`config.mk`:
```
export PLATFORM = asap7
export DESIGN_NAME = alu_seq
export DESIGN_NICKNAME = d
export VERILOG_FILES = /design/src/rtl/alu_pkg.sv /design/src/rtl/alu_seq_core.sv /design/src/rtl/alu_seq.sv
export SDC_FILE = /design/constraint.sdc
export NUM_CORES = 1
export LEC_CHECK = 0
export BUFFER_PORTS_ARGS = -buffer_cell BUFx2_ASAP7_75t_R
export CORE_MARGIN = 1.2
export CORE_UTILIZATION = 55
export CORNER = BC
export DETAILED_ROUTE_END_ITERATION = 7
export HOLD_SLACK_MARGIN = 15.0
export PLACE_DENSITY = 0.75
export SYNTH_ARGS = -nofsm -noshare
export SYNTH_HDL_FRONTEND = slang
export SYNTH_HIERARCHICAL = 1
export SYNTH_MINIMUM_KEEP_SIZE = 0
export SYNTH_SLANG_ARGS = --single-unit
```
`constraint.sdc`:
```
# times in ps, capacitances in fF
create_clock -name clk -period 400 [get_ports clk]
set_input_delay 20 -clock clk [delete_from_list [all_inputs] [get_ports clk]]
set_output_delay 20 -clock clk [all_outputs]
set_load 0.5 [all_outputs]
```
`src/rtl/alu_pkg.sv`:
```
// Shared definitions for the sequential ALU: op encodings, FSM states, flag bundle
// and the width of the iteration counter.
package alu_pkg;

    localparam logic [2:0] OP_ADD    = 3'b000;
    localparam logic [2:0] OP_SUB    = 3'b001;
    localparam logic [2:0] OP_AND    = 3'b010;
    localparam logic [2:0] OP_OR     = 3'b011;
    localparam logic [2:0] OP_SHL    = 3'b100;
    localparam logic [2:0] OP_SHR    = 3'b101;
    localparam logic [2:0] OP_CONCAT = 3'b110;
    localparam logic [2:0] OP_MUL    = 3'b111;

    typedef enum logic [1:0] {
        IDLE  = 2'd0,
        SHIFT = 2'd1,
        MUL   = 2'd2,
        DONE  = 2'd3
    } alu_state_e;

    typedef struct packed {
        logic carry;
        logic zero;
        logic negative;
        logic overflow;
    } alu_flags_t;

    // One extra bit so the counter can hold WIDTH itself (mul iteration count).
    function automatic int shcnt_width(input int width);
        return $clog2(width) + 1;
    endfunction

endpackage

```
`src/rtl/alu_seq_core.sv`:
```
// Combinational single-cycle ALU ops (add, sub, and, or, concat) with carry/overflow.
// Op 111 evaluates as add; the top only uses it when the multiplier is not built.
module alu_seq_core
    import alu_pkg::*;
#(
    parameter int WIDTH    = 16,
    parameter int IMM_BITS = 9
) (
    input  logic [2:0]       op,
    input  logic [WIDTH-1:0] x,
    input  logic [WIDTH-1:0] y,
    output logic [WIDTH-1:0] result,
    output logic             carry,
    output logic             overflow
);

    logic [WIDTH:0]   sum;
    logic [WIDTH:0]   diff;
    logic [WIDTH-1:0] imm_mask;

    assign sum      = {1'b0, x} + {1'b0, y};
    // Top bit of the widened difference is the unsigned borrow (x < y).
    assign diff     = {1'b0, x} - {1'b0, y};
    assign imm_mask = {{(WIDTH-IMM_BITS){1'b0}}, {IMM_BITS{1'b1}}};

    always_comb begin
        result   = '0;
        carry    = 1'b0;
        overflow = 1'b0;
        case (op)
            OP_SUB: begin
                result   = diff[WIDTH-1:0];
                carry    = diff[WIDTH];
                overflow = (x[WIDTH-1] != y[WIDTH-1]) && (diff[WIDTH-1] != x[WIDTH-1]);
            end
            OP_AND:    result = x & y;
            OP_OR:     result = x | y;
            OP_CONCAT: result = (x << IMM_BITS) | (y & imm_mask);
            OP_SHL, OP_SHR: result = '0;
            default: begin
                result   = sum[WIDTH-1:0];
                carry    = sum[WIDTH];
                overflow = (x[WIDTH-1] == y[WIDTH-1]) && (sum[WIDTH-1] != x[WIDTH-1]);
            end
        endcase
    end

endmodule

```
`src/rtl/alu_seq.sv`:
```
// Multi-cycle ALU with valid/ready on both sides: single-cycle ops, bit-serial shifts
// and, when ALU_MUL_EN is defined, a shift-add multiplier sharing one output register.
module alu_seq
    import alu_pkg::*;
#(
    parameter int WIDTH    = 16,
    parameter int IMM_BITS = 9
) (
    input  logic             clk,
    input  logic             reset,
    input  logic             in_valid,
    output logic             in_ready,
    input  logic [2:0]       op,
    input  logic [WIDTH-1:0] x,
    input  logic [WIDTH-1:0] y,
    output logic             out_valid,
    input  logic             out_ready,
    output logic [WIDTH-1:0] result,
    output logic             carry,
    output logic             zero,
    output logic             negative,
    output logic             overflow,
    output logic             busy
);

    localparam int               CW      = shcnt_width(WIDTH);
    localparam logic [CW-1:0]    CNT_ONE = CW'(1);
    localparam logic [CW-1:0]    CNT_MUL = CW'(WIDTH);
    localparam logic [WIDTH-1:0] SAT_Y   = WIDTH'(WIDTH - 1);

    alu_state_e       state, next_state, launch_state;
    logic             accept, is_shift, is_mul, sat;
    logic [CW-1:0]    cnt, s_init;
    logic [WIDTH-1:0] sh_val, sh_next;
    logic             sh_left, sh_out;
    logic [WIDTH-1:0] core_res;
    logic             core_carry, core_ovf;
    logic             load_res, carry_d, ovf_d;
    logic [WIDTH-1:0] res_d, result_q;
    alu_flags_t       flags_q;

    alu_seq_core #(
        .WIDTH    (WIDTH),
        .IMM_BITS (IMM_BITS)
    ) u_core (
        .op       (op),
        .x        (x),
        .y        (y),
        .result   (core_res),
        .carry    (core_carry),
        .overflow (core_ovf)
    );

    assign in_ready  = !reset && (state == IDLE || (state == DONE && out_ready));
    assign accept    = in_valid && in_ready;
    assign out_valid = (state == DONE);
    assign busy      = (state != IDLE);

    assign is_shift = (op == OP_SHL) || (op == OP_SHR);
    // y >= WIDTH-1 means s = y+1 >= WIDTH: everything is shifted out.
    assign sat      = (y >= SAT_Y);
    assign s_init   = y[CW-1:0] + CNT_ONE;

    assign sh_next = sh_left ? {sh_val[WIDTH-2:0], 1'b0} : {1'b0, sh_val[WIDTH-1:1]};
    assign sh_out  = sh_left ? sh_val[WIDTH-1] : sh_val[0];

`ifdef ALU_MUL_EN
    logic [2*WIDTH-1:0] acc, acc_next;
    logic [WIDTH-1:0]   mcand;
    logic [WIDTH:0]     part;

    // Low half holds the remaining multiplier bits; add into the high half, shift right.
    assign is_mul   = (op == OP_MUL);
    assign part     = {1'b0, acc[2*WIDTH-1:WIDTH]} + {1'b0, {WIDTH{acc[0]}} & mcand};
    assign acc_next = {part, acc[WIDTH-1:1]};

    always_ff @(posedge clk) begin
        if (reset) begin
            acc   <= '0;
            mcand <= '0;
        end else if (accept && is_mul) begin
            acc   <= {{WIDTH{1'b0}}, y};
            mcand <= x;
        end else if (state == MUL) begin
            acc   <= acc_next;
        end
    end
`else
    assign is_mul = 1'b0;
`endif

    always_ff @(posedge clk) begin
        if (reset) begin
            state <= IDLE;
        end else begin
            state <= next_state;
        end
    end

    always_comb begin
        launch_state = DONE;
        if (is_shift && !sat) begin
            launch_state = SHIFT;
        end else if (is_mul) begin
            launch_state = MUL;
        end
        next_state = state;
        case (state)
            IDLE:       if (accept) next_state = launch_state;
            SHIFT, MUL: if (cnt == CNT_ONE) next_state = DONE;
            DONE:       if (out_ready) next_state = accept ? launch_state : IDLE;
            default:    next_state = IDLE;
        endcase
    end

    always_comb begin
        load_res = 1'b0;
        res_d    = core_res;
        carry_d  = core_carry;
        ovf_d    = core_ovf;
        if (accept) begin
            if (is_shift) begin
                if (sat) begin
                    load_res = 1'b1;
                    res_d    = '0;
                    carry_d  = 1'b0;
                    ovf_d    = 1'b0;
                end
            end else if (!is_mul) begin
                load_res = 1'b1;
            end
        end else if (state == SHIFT && cnt == CNT_ONE) begin
            load_res = 1'b1;
            res_d    = sh_next;
            carry_d  = sh_out;
            ovf_d    = 1'b0;
        end
`ifdef ALU_MUL_EN
        else if (state == MUL && cnt == CNT_ONE) begin
            load_res = 1'b1;
            res_d    = acc_next[WIDTH-1:0];
            carry_d  = |acc_next[2*WIDTH-1:WIDTH];
            ovf_d    = 1'b0;
        end
`endif
    end

    always_ff @(posedge clk) begin
        if (reset) begin
            cnt     <= '0;
            sh_val  <= '0;
            sh_left <= 1'b0;
        end else if (accept) begin
            cnt     <= is_mul ? CNT_MUL : s_init;
            sh_val  <= x;
            sh_left <= (op == OP_SHL);
        end else if (state == SHIFT || state == MUL) begin
            cnt     <= cnt - CNT_ONE;
            sh_val  <= sh_next;
        end
    end

    // Output register only moves on a load, so it holds steady under back-pressure.
    always_ff @(posedge clk) begin
        if (reset) begin
            result_q <= '0;
            flags_q  <= '0;
        end else if (load_res) begin
            result_q          <= res_d;
            flags_q.carry     <= carry_d;
            flags_q.zero      <= (res_d == '0);
            flags_q.negative  <= res_d[WIDTH-1];
            flags_q.overflow  <= ovf_d;
        end
    end

    assign result   = result_q;
    assign carry    = flags_q.carry;
    assign zero     = flags_q.zero;
    assign negative = flags_q.negative;
    assign overflow = flags_q.overflow;

endmodule

```
# ---- Word level (Yosys, flattened, before mapping)
# Index checks and enable logic that the tools add are counted.
dict set report classes {
  add_sub_neg 4
  bitwise_logic 3
  n_mux 31
  reduce_logical 20
  magnitude_cmp 1
  eq_ne 17
}
# cell n
set ops {}
lappend ops {{16-bit 2-to-1 mux} 7}
lappend ops {{16-bit one-hot mux with 5 select lines} 1}
lappend ops {{16-bit by 16-bit adder with 17-bit output} 1}
lappend ops {{16-bit by 16-bit subtractor with 17-bit output} 1}
lappend ops {{16-bit AND} 1}
lappend ops {{16-bit by 4-bit greater-or-equal comparator with 1-bit output, second input constant} 1}
lappend ops {{16-bit logical NOT} 1}
lappend ops {{16-bit bitwise OR} 1}
lappend ops {{16-bit by 9-bit bitwise OR with 16-bit output} 1}
lappend ops {{1-bit 2-to-1 mux} 13}
lappend ops {{2-bit 2-to-1 mux} 5}
lappend ops {{5-bit 2-to-1 mux} 2}
lappend ops {{3-bit equality test, second input constant} 3}
lappend ops {{1-bit logical AND} 7}
lappend ops {{3-bit by 2-bit equality test with 1-bit output, second input constant} 2}
lappend ops {{2-bit one-hot mux with 3 select lines} 1}
lappend ops {{5-bit by 1-bit adder with 5-bit output, second input constant} 1}
lappend ops {{5-bit by 1-bit equality test with 1-bit output, second input constant} 1}
lappend ops {{5-bit OR reduction} 1}
lappend ops {{5-bit by 1-bit subtractor with 5-bit output, second input constant} 1}
lappend ops {{2-bit equality test, second input constant} 2}
lappend ops {{2-bit inequality test, second input constant} 2}
lappend ops {{1-bit one-hot mux with 2 select lines} 2}
lappend ops {{2-bit nonzero test} 2}
lappend ops {{10 further kinds} 16}
dict set report word_totals {
  inputBits 39
  regBits 44
}

# ---- Logic depth before layout (Yosys ltp)
# Gate-level depths: netlist (run 1).
dict set report depth {
  word_depth 8
  ltp_mapped 14
}

# ---- Cells and area by module
# Netlist (run 1), hierarchy kept.
# mod area_each_um2 seq_area_each_um2 n_inst cells_per_inst
set by_module_without_submodules {}
lappend by_module_without_submodules {alu_seq_core 40.634 0.000 1 373}
lappend by_module_without_submodules {alu_seq 39.322 12.539 1 327}

# ---- Worst setup path after synthesis (run 1)
# Ideal clock, no wire load.
dict set report synth_timing {
  kind {input -> register}
  start {input x[0]}
  end {register zero (netlist name)}
  path_buffers 0
  slack_ps 96.9
  required_time_ps 384.8
  arrival_time_ps 288.0
  path_stages 13
  path_cell_list {INVx1 > AND2x2 > FAx1 > MAJx2 > OA211x2 > OA211x2 > OA211x2 > AO221x1 > OR4x1 > OAI21x1 > OA21x2 > AND5x1 > AO31x2}
}
dict set report synth_between {
  elab_chain_cells 6
  word_cells_on_any_way 11
  classes_between {add/sub: 2; mux: 5; bitwise: 3; reduce/logical: 1}
}
# element line_no
set synth_lines {}
lappend synth_lines {{start, declared} alu_seq.sv:14} ;# input logic [WIDTH-1:0] x,
lappend synth_lines {{16-bit by 16-bit adder with 17-bit output or 16-bit by 16-bit subtractor with 17-bit output (tied branches)} {alu_seq_core.sv:21, alu_seq_core.sv:23}}
lappend synth_lines {{16-bit one-hot mux with 5 select lines (*)} alu_seq_core.sv:30} ;# case (op)
lappend synth_lines {{via core_res[8]} alu_seq.sv:36} ;# logic [WIDTH-1:0] core_res;
lappend synth_lines {{16-bit 2-to-1 mux} alu_seq.sv:123} ;# if (sat) begin
lappend synth_lines {{16-bit 2-to-1 mux} alu_seq.sv:122} ;# if (is_shift) begin
lappend synth_lines {{16-bit 2-to-1 mux (*)} alu_seq.sv:121} ;# if (accept) begin
lappend synth_lines {{16-bit logical NOT (*)} alu_seq.sv:171} ;# flags_q.zero <= (res_d == '0);
# Mark *: on every way through the listed nets, which the timed path passes. The rest lies on a longest branch.
# A chain may end at the register's enable or synchronous reset.

# ---- Worst setup path in the final report (run 1)
dict set report layout_timing {
  start {register state[1]}
  end {register sh_val[14]}
}
dict set report layout_between {
  elab_chain_cells 6
  word_cells_on_any_way 11
  classes_between {eq/ne: 3; mux: 1; reduce/logical: 7}
}
# element line_no
set layout_lines {}
lappend layout_lines {{start, declared} alu_seq.sv:31} ;# alu_state_e state, next_state, launch_state;
lappend layout_lines {{start signal, assigned} alu_seq.sv:96} ;# state <= next_state;
lappend layout_lines {{2-bit equality test} alu_seq.sv:54} ;# assign in_ready = !reset && (state == IDLE || (state == DONE && out_ready));
lappend layout_lines {{1-bit logical AND} alu_seq.sv:54}
lappend layout_lines {{1-bit logical OR} alu_seq.sv:54}
lappend layout_lines {{1-bit logical AND} alu_seq.sv:54}
lappend layout_lines {{1-bit logical AND} alu_seq.sv:55} ;# assign accept = in_valid && in_ready;
lappend layout_lines {{16-bit 2-to-1 mux or 2-bit nonzero test (tied branches)} --}
lappend layout_lines {{end signal, assigned} alu_seq.sv:159} ;# sh_val <= sh_next;
lappend layout_lines {{end, declared} alu_seq.sv:34} ;# logic [WIDTH-1:0] sh_val, sh_next;
# Parallel ways exist; a longest one is shown, timed or not.

==> results.py, run 1 <==
metrics = {
    "drt": {
        "routed_via_density": 8.189,
        "drtIter0Drc": 176,
        "dr.pass1.iters": 4,
        "drt-m2-wl_um": 720,
        "num_vias": 6748,
        "drc": 0,
        "routedWlPerCell_um": 2.407,
        "ant_nets": 0,
        "wl_m4_um": 236,
        "wirelength_mm": 1.983,
        "m3_length_um": 979,
    },
    "setup_path": {
        "crit_fanout": 22,
        "reg2regPathDepth": 6,
        "crit_path_end_kind": "register",
        "cp.required_ps": 436,
        "startpoint": "state[1]",
        "critPathKind": "reg -> reg",
        "worst_setup_path_start_kind": "register",
        "crit-reg2reg-launch": "state[1]",
        "cp.arrival_ps": 343,
    },
    "synth": {
        "yosysSeqAreaShare": 0.1568,
        "synth_simple_gate_area_frac": 0.2496,
        "syn_area_per_cell_um2": 0.1142,
        "synthXorXnorAreaFrac": 0.08880,
        "syn_nets": 741,
        "synth_top_area_share": 0.1568,
        "synthAdderAreaFrac": 0.03793,
        "ys_ff_latch": 43,
        "netlist_area_um2": 79.96,
        "synth-compound-area-share": 0.3735,
        "ys_types": 43,
        "synth_comb_area_leader": "compound AO/OA/AOI/OAI gates",
        "yosys-top-cells-area": "DFFHQNx1, AND2x2, AO21x1, XNOR2x2, OA211x2",
        "synth_top_area_cell": "DFFHQNx1",
        "synthCells": 700,
        "yosysWarnings": 33,
    },
    "sta": {
        "setup_tns_ps": 0,
        "rsz0062_at_grt": "false",
        "layout_min_cycle_time_ps": 307.1,
        "slew_viol_final": 0,
        "hold_viol": 0,
        "finalSetupViolCount": 0,
        "finClkSkew_ps": 2.753,
        "slew_headroom": 0.5411,
        "max_freq_mhz": 3256,
        "fin_crit_sh": 0.7678,
        "tightest_slew_ps": 146.9,
    },
    "floorplanning": {
        "die_w_um": 14.46,
        "dieArea_um2": 209.0,
        "die_h_um": 14.46,
        "ios": 62,
        "floorplan.initialDensity": 0.5614,
        "fp-row-count": 44,
        "core_area_um2": 142.4,
    },
    "placement": {
        "routabilityCongestion": 0.5953,
        "dpl.hpwl_mm": 1.553,
        "portBuffers": 61,
    },
    "layout": {
        "layout_commonest_cell": "INVx1",
        "areaGrowthSynthToFinish_pct": 7.184,
        "antenna_cells": 0,
        "fin_nets": 776,
        "drive_above_1_share": 0.4389,
        "post-route-util": 0.6018,
        "layout_common_cells": "INVx1, BUFx2, AND2x2",
    },
    "outcome": {
        "status": "completed",
    },
    "hold_path": {
        "hp-class": "in -> reg",
        "min_from": "x[0]",
        "min_path_cells": 4,
    },
    "global_route": {
        "grt_overflow": 0,
        "grt_max_degree": 24,
        "grt_pass1_vias": 6075,
        "grt_pass1_wl_mm": 3.079,
        "grt_usage": 0.1123,
    },
    "clocking": {
        "clk_latency_ps": 43,
        "cts_tree": "done",
        "ctsResizeCount": 0,
        "cts_root_buf": "BUFx4",
        "cts_buffer_depth": 2,
        "htreeDepth": 2,
        "cts_buffers": 5,
        "clk_transition_reported_paths_ps": 20,
        "clkSinkCount": 43,
        "cts_setup_buffers": 0,
    },
    "pwr": {
        "pwr_density_cell_nw_per_um2": 9959,
        "p_leak_nw": 55.09,
        "ir_drop_v": 0.004012,
    },
    "run": {
        "max_cap_viol_count": 0,
    },
}
-- state kept, by name (all words and copies together) (netlist names) --
name,count
result,16
sh_val,16
cnt,5
state,2
carry,1
overflow,1
sh_left,1
zero,1
-- worst max-delay path: stages, from the launching register on --
cell	delay [ps]
DFFHQNx1	58
NOR2x1	22
AO21x1	26
AND3x1	63
NOR2x1	80
NAND2x1	21
OA211x2	22
-- logic make-up (layout without fill, tap and decap cells) --
kind of cell               Yosys count  in the layout
DFF                                 43             43
xor gates and xnor gates            44             44
AOI/OAI and AO/OA                  244            244
adders and majority gates           22             22
and+or+nand+nor                    219            219
buffers and inverters              128            164
-- stage by stage --
step | cells | power, W | cell area [um^2] | hold WS [ps] | worst slack [ps]
6_report | 824 | 0.0008535 | 85.70 | 17.43 | 92.89
3_3_place_gp | 806 | 0.0006761 | 83.35 | 35.97 | 60.92
2_1_floorplan | 700 | 0.0006254 | 79.96 | 31.08 | 96.90
5_1_grt | 824 | 0.0008769 | 85.70 | 18.07 | 74.89
3_5_place_dp | 806 | 0.0006806 | 83.35 | 36.19 | 57.64
4_1_cts | 824 | 0.0008509 | 85.70 | 15.72 | 97.93
-- path summary, 6_finish.rpt --
| kind | end | slack [ps] |
|---|---|---|
| worst min-delay path | sh_val[0] | 17 |
| worst min register to register | sh_val[1] | 36 |
| worst max register to register | sh_val[14] | 93 |
| worst max-delay path | sh_val[14] | 93 |
-- layer usage --
| layer | vias up | global-route usage | share of wire |
|---|---|---|---|
| M1 | 2557 | - | - |
| M2 | 3650 | 0.2613 | 0.36 |
| M3 | 501 | 0.2349 | 0.49 |
| M7 | - | 0 | 0 |
| M6 | 0 | 0 | 0 |
| M5 | 0 | 0.01824 | 0.024 |
| M4 | 40 | 0.02537 | 0.12 |
-- cells in the mapped netlist, drive strengths merged --
cell type  instances
OA22               4
OR2               15
OR3               10
OAI21              8
OR4                8
AO21              61
AOI211             7
AND2              70
OA21              29
DFFHQN            43
AO31               6
AOI22              4
XNOR2             35
AND5               3
AOI21             20
NAND2             33
AO22              12
AO222              3
AO221             30
INV               82
AOI221             1
NAND3              1
OA31               4
AO211              3
XOR2               9
NOR2              37
MAJ               20
FA                 2
OA221              1
NOR3               4
AND4               6
OA211             42
AND3              32
AO32               7
OA33               2
BUF               46
-- cell type report --
type / instances / area, um^2
Clock buffer: 8 / 1.618
Fill cell: 788 / 56.72
Inverter: 82 / 3.587
Multi-Input combinational cell: 529 / 59.95
Sequential cell: 43 / 12.54
Tap cell: 88 / 2.566
Timing Repair Buffer: 74 / 5.438
-- timing repair --
item / 4_1_cts / 5_1_grt
setup endpoints to repair: 0 / 0
hold buffers: 10 / 0
endpoints found under the hold margin: 16 / 0
-- power breakdown --
| group | switching, W | internal, W |
|---|---|---|
| Clock | 0.0000602 | 0.000113 |
| Sequential | 0.0000269 | 0.000214 |
| Combinational | 0.000216 | 0.000224 |
No activity file was read; power rests on OpenSTA's default activity.
==> run 2, diff against run 1 <==
- clock period: 400 -> 310 ps (I/O delays scaled with it)
==> results.py, run 2 (synthesis results as in run 1) <==
metrics = {
    "global_route": {
        "grt_usage": 0.1168,
        "grt_overflow": 0,
        "grt_pass1_wl_mm": 3.172,
        "grt_max_degree": 21,
        "grt_pass1_vias": 6268,
    },
    "pwr": {
        "p_leak_nw": 57.84,
        "ir_drop_v": 0.003702,
        "pwr_density_cell_nw_per_um2": 11750,
    },
    "clocking": {
        "cts_hold_buffers": 13,
        "ctsResizeCount": 0,
        "htreeDepth": 2,
        "clk_transition_reported_paths_ps": 20,
        "cts_tree": "done",
        "cts_buffer_depth": 2,
        "clkSinkCount": 43,
        "cts_root_buf": "BUFx4",
        "cts_setup_buffers": 0,
        "clk_latency_ps": 43,
        "cts_buffers": 5,
    },
    "sta": {
        "finalSetupViolCount": 0,
        "fin_crit_sh": 0.8521,
        "slew_viol_final": 0,
        "setup_tns_ps": 0,
        "holdWs_ps": 15.86,
        "tightest_slew_ps": 102.3,
        "max_freq_mhz": 3786,
        "rsz0062_at_grt": "false",
        "finClkSkew_ps": 2.062,
        "layout_min_cycle_time_ps": 264.2,
        "hold_viol": 0,
        "slew_headroom": 0.6804,
    },
    "layout": {
        "layout_commonest_cell": "INVx1",
        "ff_latch_area_um2": 12.54,
        "layout_common_cells": "INVx1, BUFx2, AND2x2",
        "multiInputGateArea_um2": 59.95,
        "fin_nets": 824,
        "antenna_cells": 0,
        "n_fill_cell": 802,
        "post-route-util": 0.6263,
        "drive_above_1_share": 0.4732,
        "areaGrowthSynthToFinish_pct": 11.56,
    },
    "drt": {
        "routed_via_density": 8.011,
        "wl_m4_um": 215,
        "drt-m2-wl_um": 748,
        "ant_nets": 0,
        "routedWlPerCell_um": 2.353,
        "m3_length_mm": 1.046,
        "dr.pass1.iters": 4,
        "num_vias": 6986,
        "drc": 0,
        "wirelength_mm": 2.052,
        "drtIter0Drc": 211,
        "highest_layer": "M5",
    },
    "placement": {
        "dpl.hpwl_mm": 1.654,
        "portBuffers": 61,
        "routabilityCongestion": 0.6282,
    },
    "setup_path": {
        "reg2reg_slack_ps": 49,
        "cp.required_ps": 346,
        "critPathKind": "in -> reg",
        "crit_path_end_kind": "register",
        "crit_fanout": 10,
        "cp.arrival_ps": 300,
        "worst_setup_path_start_kind": "input pin",
    },
    "floorplanning": {
        "floorplan.initialDensity": 0.5614,
        "core_area_um2": 142.4,
        "die_h_um": 14.46,
        "ios": 62,
        "dieArea_um2": 209.0,
        "fp-row-count": 44,
        "die_w_um": 14.46,
    },
    "hold_path": {
        "hp-class": "in -> reg",
    },
    "run": {
        "max_cap_viol_count": 0,
    },
    "outcome": {
        "status": "completed",
    },
}
## run 2: changes by cell type in the layout (fill, tap and decap cells not counted)
cell    delta
INVx5      +1
INVx3      +1
BUFx24     -2
BUFx2      +4
BUFx6f     +1
BUFx3     +43
## run 2: worst max-delay path, cell delays in order
cell     delay [ps]
BUFx2            11
BUFx2            15
BUFx6f           16
AND2x2           17
FAx1             24
OAI21x1          15
AO21x1           20
AO31x2           19
AO21x1           19
XNOR2x2          19
AO221x1          23
NOR2x1            9
AO21x1           15
AO21x1           13
AND5x1           31
AO31x2           17
## run 2: layer usage
metal / up-vias / track usage
M1: 2652 / -
M2: 3767 / 0.2677
M3: 504 / 0.2505
M4: 63 / 0.02386
M5: 0 / 0.01785
M6: 0 / 0
M7: - / 0
## run 2: through the flow
step / power, W / instances / area, um^2 / setup WS [ps]
2_1_floorplan: 0.0008070 / 700 / 79.96 / 11.40
5_1_grt: 0.001077 / 872 / 89.20 / 39.07
6_report: 0.001048 / 872 / 89.20 / 45.85
3_3_place_gp: 0.0008966 / 850 / 87.26 / 5.331
3_5_place_dp: 0.0009040 / 850 / 87.26 / 2.524
4_1_cts: 0.001043 / 871 / 89.13 / 47.41
## run 2: layout make-up
class / count / area share
inverter: 82 / 0.04021
multi-input combinational: 529 / 0.6721
clock buffer: 6 / 0.008336
tap: 88 / 0.02877
timing repair buffer: 122 / 0.1080
sequential: 43 / 0.1406
clock inverter: 2 / 0.001961
## run 2: power breakdown
group / switching, W / leakage [nW] / internal, W / total [W]
clock network: 0.0000778 / 0.739 / 0.0000650 / 0.000143
logic: 0.000287 / 50.1 / 0.000309 / 0.000596
registers: 0.0000330 / 6.98 / 0.000276 / 0.000309
total: 0.000398 / 57.8 / 0.000650 / 0.00105
## run 2: worst paths after layout
path / from / endpoint / cells after the start
setup / recovery: y[0] / zero / 16
hold / removal: x[6] / sh_val[6] / 3
setup reg to reg: cnt[0] / zero / 7
hold reg to reg: sh_val[1] / sh_val[1] / 1
==> run 3, diff against run 2 <==
- BUFFER_PORTS_ARGS: -buffer_cell BUFx2_ASAP7_75t_R -> unset
- DONT_BUFFER_PORTS: unset -> 1
- MAX_ROUTING_LAYER: unset -> M5
- PLACE_DENSITY: 0.75 -> 0.71
- SYNTH_HIERARCHICAL: 1 -> unset
- SYNTH_MINIMUM_KEEP_SIZE: 0 -> unset
==> results.py, run 3 <==
metrics = {
    "drt": {
        "num_vias": 7295,
        "dr.pass1.iters": 4,
        "routedWlPerCell_um": 2.491,
        "drc": 0,
        "highest_layer": "M5",
        "wirelength_mm": 2.177,
        "drt-m2-wl_um": 772,
        "drtIter0Drc": 210,
        "wl_m4_um": 269,
        "m3_length_mm": 1.079,
        "routed_via_density": 8.347,
        "ant_nets": 0,
    },
    "synth": {
        "synthTopCellsByCount": "INVx1, AO21x1, AND2x2, DFFHQNx1",
        "syn_nets": 764,
        "synth_most_common_cell": "INVx1",
        "syn_area_per_cell_um2": 0.1128,
        "yosysWarnings": 1,
        "synth_top_area_cell": "DFFHQNx1",
        "synthCells": 723,
        "yosys-top-cells-area": "DFFHQNx1, AO21x1, AND2x2, INVx1, OA21x2",
        "synth_top_area_share": 0.1537,
        "ys_ff_latch": 43,
        "ys.flop_type": "DFFHQNx1",
        "yosysSeqAreaShare": 0.1537,
        "ys_types": 46,
        "netlist_area_um2": 81.58,
        "postSynth.asyncResetShare": 0,
    },
    "setup_path": {
        "worstPathCellList": "AND4x1 > AND4x2 > BUFx6f > BUFx3 > AOI221x1 > AND2x2 > OA211x2 > AO21x1 > OA211x2 > AO32x2",
        "slowest_delay_ps": 46,
        "cp.arrival_ps": 336,
        "worst_setup_path_start_kind": "register",
        "crit_path_end_kind": "register",
        "reg2regPathDepth": 10,
        "worstSetupPathDepth": 10,
        "cp.required_ps": 355,
        "critPathBufInv": 2,
        "crit_slowest_cell": "DFFHQNx1",
        "crit_fanout": 17,
        "crit_top_cell": "OA211x2",
        "critPathKind": "reg -> reg",
        "cpLargestDelayFamily": "compound AO/OA/AOI/OAI gates",
    },
    "layout": {
        "multiInputGateArea_um2": 60.35,
        "antenna_cells": 0,
        "drive_above_1_share": 0.4224,
        "ff_latch_area_um2": 12.54,
        "areaGrowthSynthToFinish_pct": 9.544,
        "fin_nets": 826,
        "post-route-cell-area_um2": 89.36,
        "layout_commonest_cell": "INVx1",
        "n_fill_cell": 823,
        "finalNonFillerCells": 874,
        "layout_common_cells": "INVx1, BUFx2, AO21x1",
    },
    "clocking": {
        "clkSinkCount": 43,
        "cts_buffers": 5,
        "clk_transition_reported_paths_ps": 21,
        "clk_latency_ps": 44,
        "cts_root_buf": "BUFx4",
        "cts_buffer_depth": 2,
        "cts_tree": "done",
        "htreeDepth": 2,
        "ctsResizeCount": 0,
    },
    "pwr": {
        "pwr_density_cell_nw_per_um2": 11740,
        "p_leak_nw": 58.47,
        "ir_drop_v": 0.003711,
    },
    "floorplanning": {
        "die_w_um": 14.58,
        "core_area_um2": 143.7,
        "floorplan.initialDensity": 0.5677,
        "dieArea_um2": 212.5,
        "fp-row-count": 44,
        "ios": 62,
        "die_h_um": 14.58,
    },
    "placement": {
        "dpl.hpwl_mm": 1.681,
        "placed_cells": 791,
        "postPlaceCellArea_um2": 82.39,
        "portBuffers": 0,
        "routabilityCongestion": 0.6590,
    },
    "global_route": {
        "grt_overflow": 0,
        "grt_pass1_wl_mm": 3.387,
        "grt_usage": 0.1601,
        "grt_pass1_vias": 6472,
        "grt_max_degree": 34,
    },
    "run": {
        "max_cap_viol_count": 0,
    },
    "sta": {
        "slew_viol_final": 0,
        "holdWs_ps": 15.71,
        "hold_viol": 0,
        "finClkSkew_ps": 3.536,
        "slew_headroom": 0.6320,
        "layout_min_cycle_time_ps": 291.6,
        "finalSetupViolCount": 0,
        "fin_crit_sh": 0.9405,
        "rsz0062_at_grt": "false",
        "tightest_slew_ps": 117.8,
        "max_freq_mhz": 3430,
    },
    "outcome": {
        "status": "completed",
    },
    "hold_path": {
        "min_path_cells": 2,
        "hp-class": "in -> reg",
    },
}
[run 3: cell count changes in the layout (fill, tap and decap cells not counted), sizes merged, moves of 10 or more]
cell    previous run  this run
XNOR2             35        21
AND2              70        60
OA211             42        29
AO21              61        71
OR3               10        27
AO221             30        20
AOI211             7        19
BUF              128       118
AO32               7        17
[run 3: cell type report]
| type | instances | area share |
|---|---|---|
| Clock buffer | 7 | 0.01550 |
| Clock inverter | 1 | 0.001305 |
| Inverter | 85 | 0.04177 |
| Multi-Input combinational cell | 539 | 0.6753 |
| Sequential cell | 43 | 0.1403 |
| Tap cell | 88 | 0.02872 |
| Timing Repair Buffer | 111 | 0.09708 |
[run 3: worst paths after layout]
path / from / end / slack [ps]
worst max-delay path: cnt[3] / zero / 18
worst min-delay path: reset / result[15] / 16
worst max register to register: cnt[3] / zero / 18
worst min register to register: result[2] / result[2] / 41
[run 3: logic make-up after synthesis]
| group | share of synthesized area |
|---|---|
| flops | 0.1537 |
| compound gates | 0.3678 |
| simple gates | 0.2618 |
| buf+inv | 0.1065 |
| fa+ha+maj | 0.03718 |
| xor+xnor | 0.07292 |
[run 3: metal layers]
metal,GRT usage,up-vias
M1,-,2710
M2,0.2875,3935
M3,0.2590,606
M4,0.02439,44
M5,0.02079,0
M6,-,0
M7,-,-
[run 3: power breakdown]
| part | leakage (nW) | internal [W] | switching, W | total [W] |
|---|---|---|---|---|
| combinational | 50.1 | 0.000290 | 0.000254 | 0.000544 |
| sequential | 6.99 | 0.000268 | 0.0000270 | 0.000295 |
| clock | 1.39 | 0.000127 | 0.0000824 | 0.000210 |
| total | 58.5 | 0.000685 | 0.000364 | 0.00105 |
[run 3: metrics by stage]
stage | setup TNS, ps | util | worst slack [ps] | power (W)
2_1_floorplan | -88.13 | - | -49.82 | 0.0007702
3_3_place_gp | -44.24 | 0.5734 | -27.39 | 0.0007962
3_5_place_dp | -52.15 | 0.5734 | -31.38 | 0.0008008
4_1_cts | 0 | 0.6219 | 20.50 | 0.001043
5_1_grt | 0 | 0.6219 | 11.48 | 0.001077
6_report | 0 | 0.6219 | 18.45 | 0.001049
[run 3: timing repair]
item / 4_1_cts / 5_1_grt
setup buffers: 0 / 0
hold buffers: 75 / 0
endpoints found under the hold margin: 42 / 0
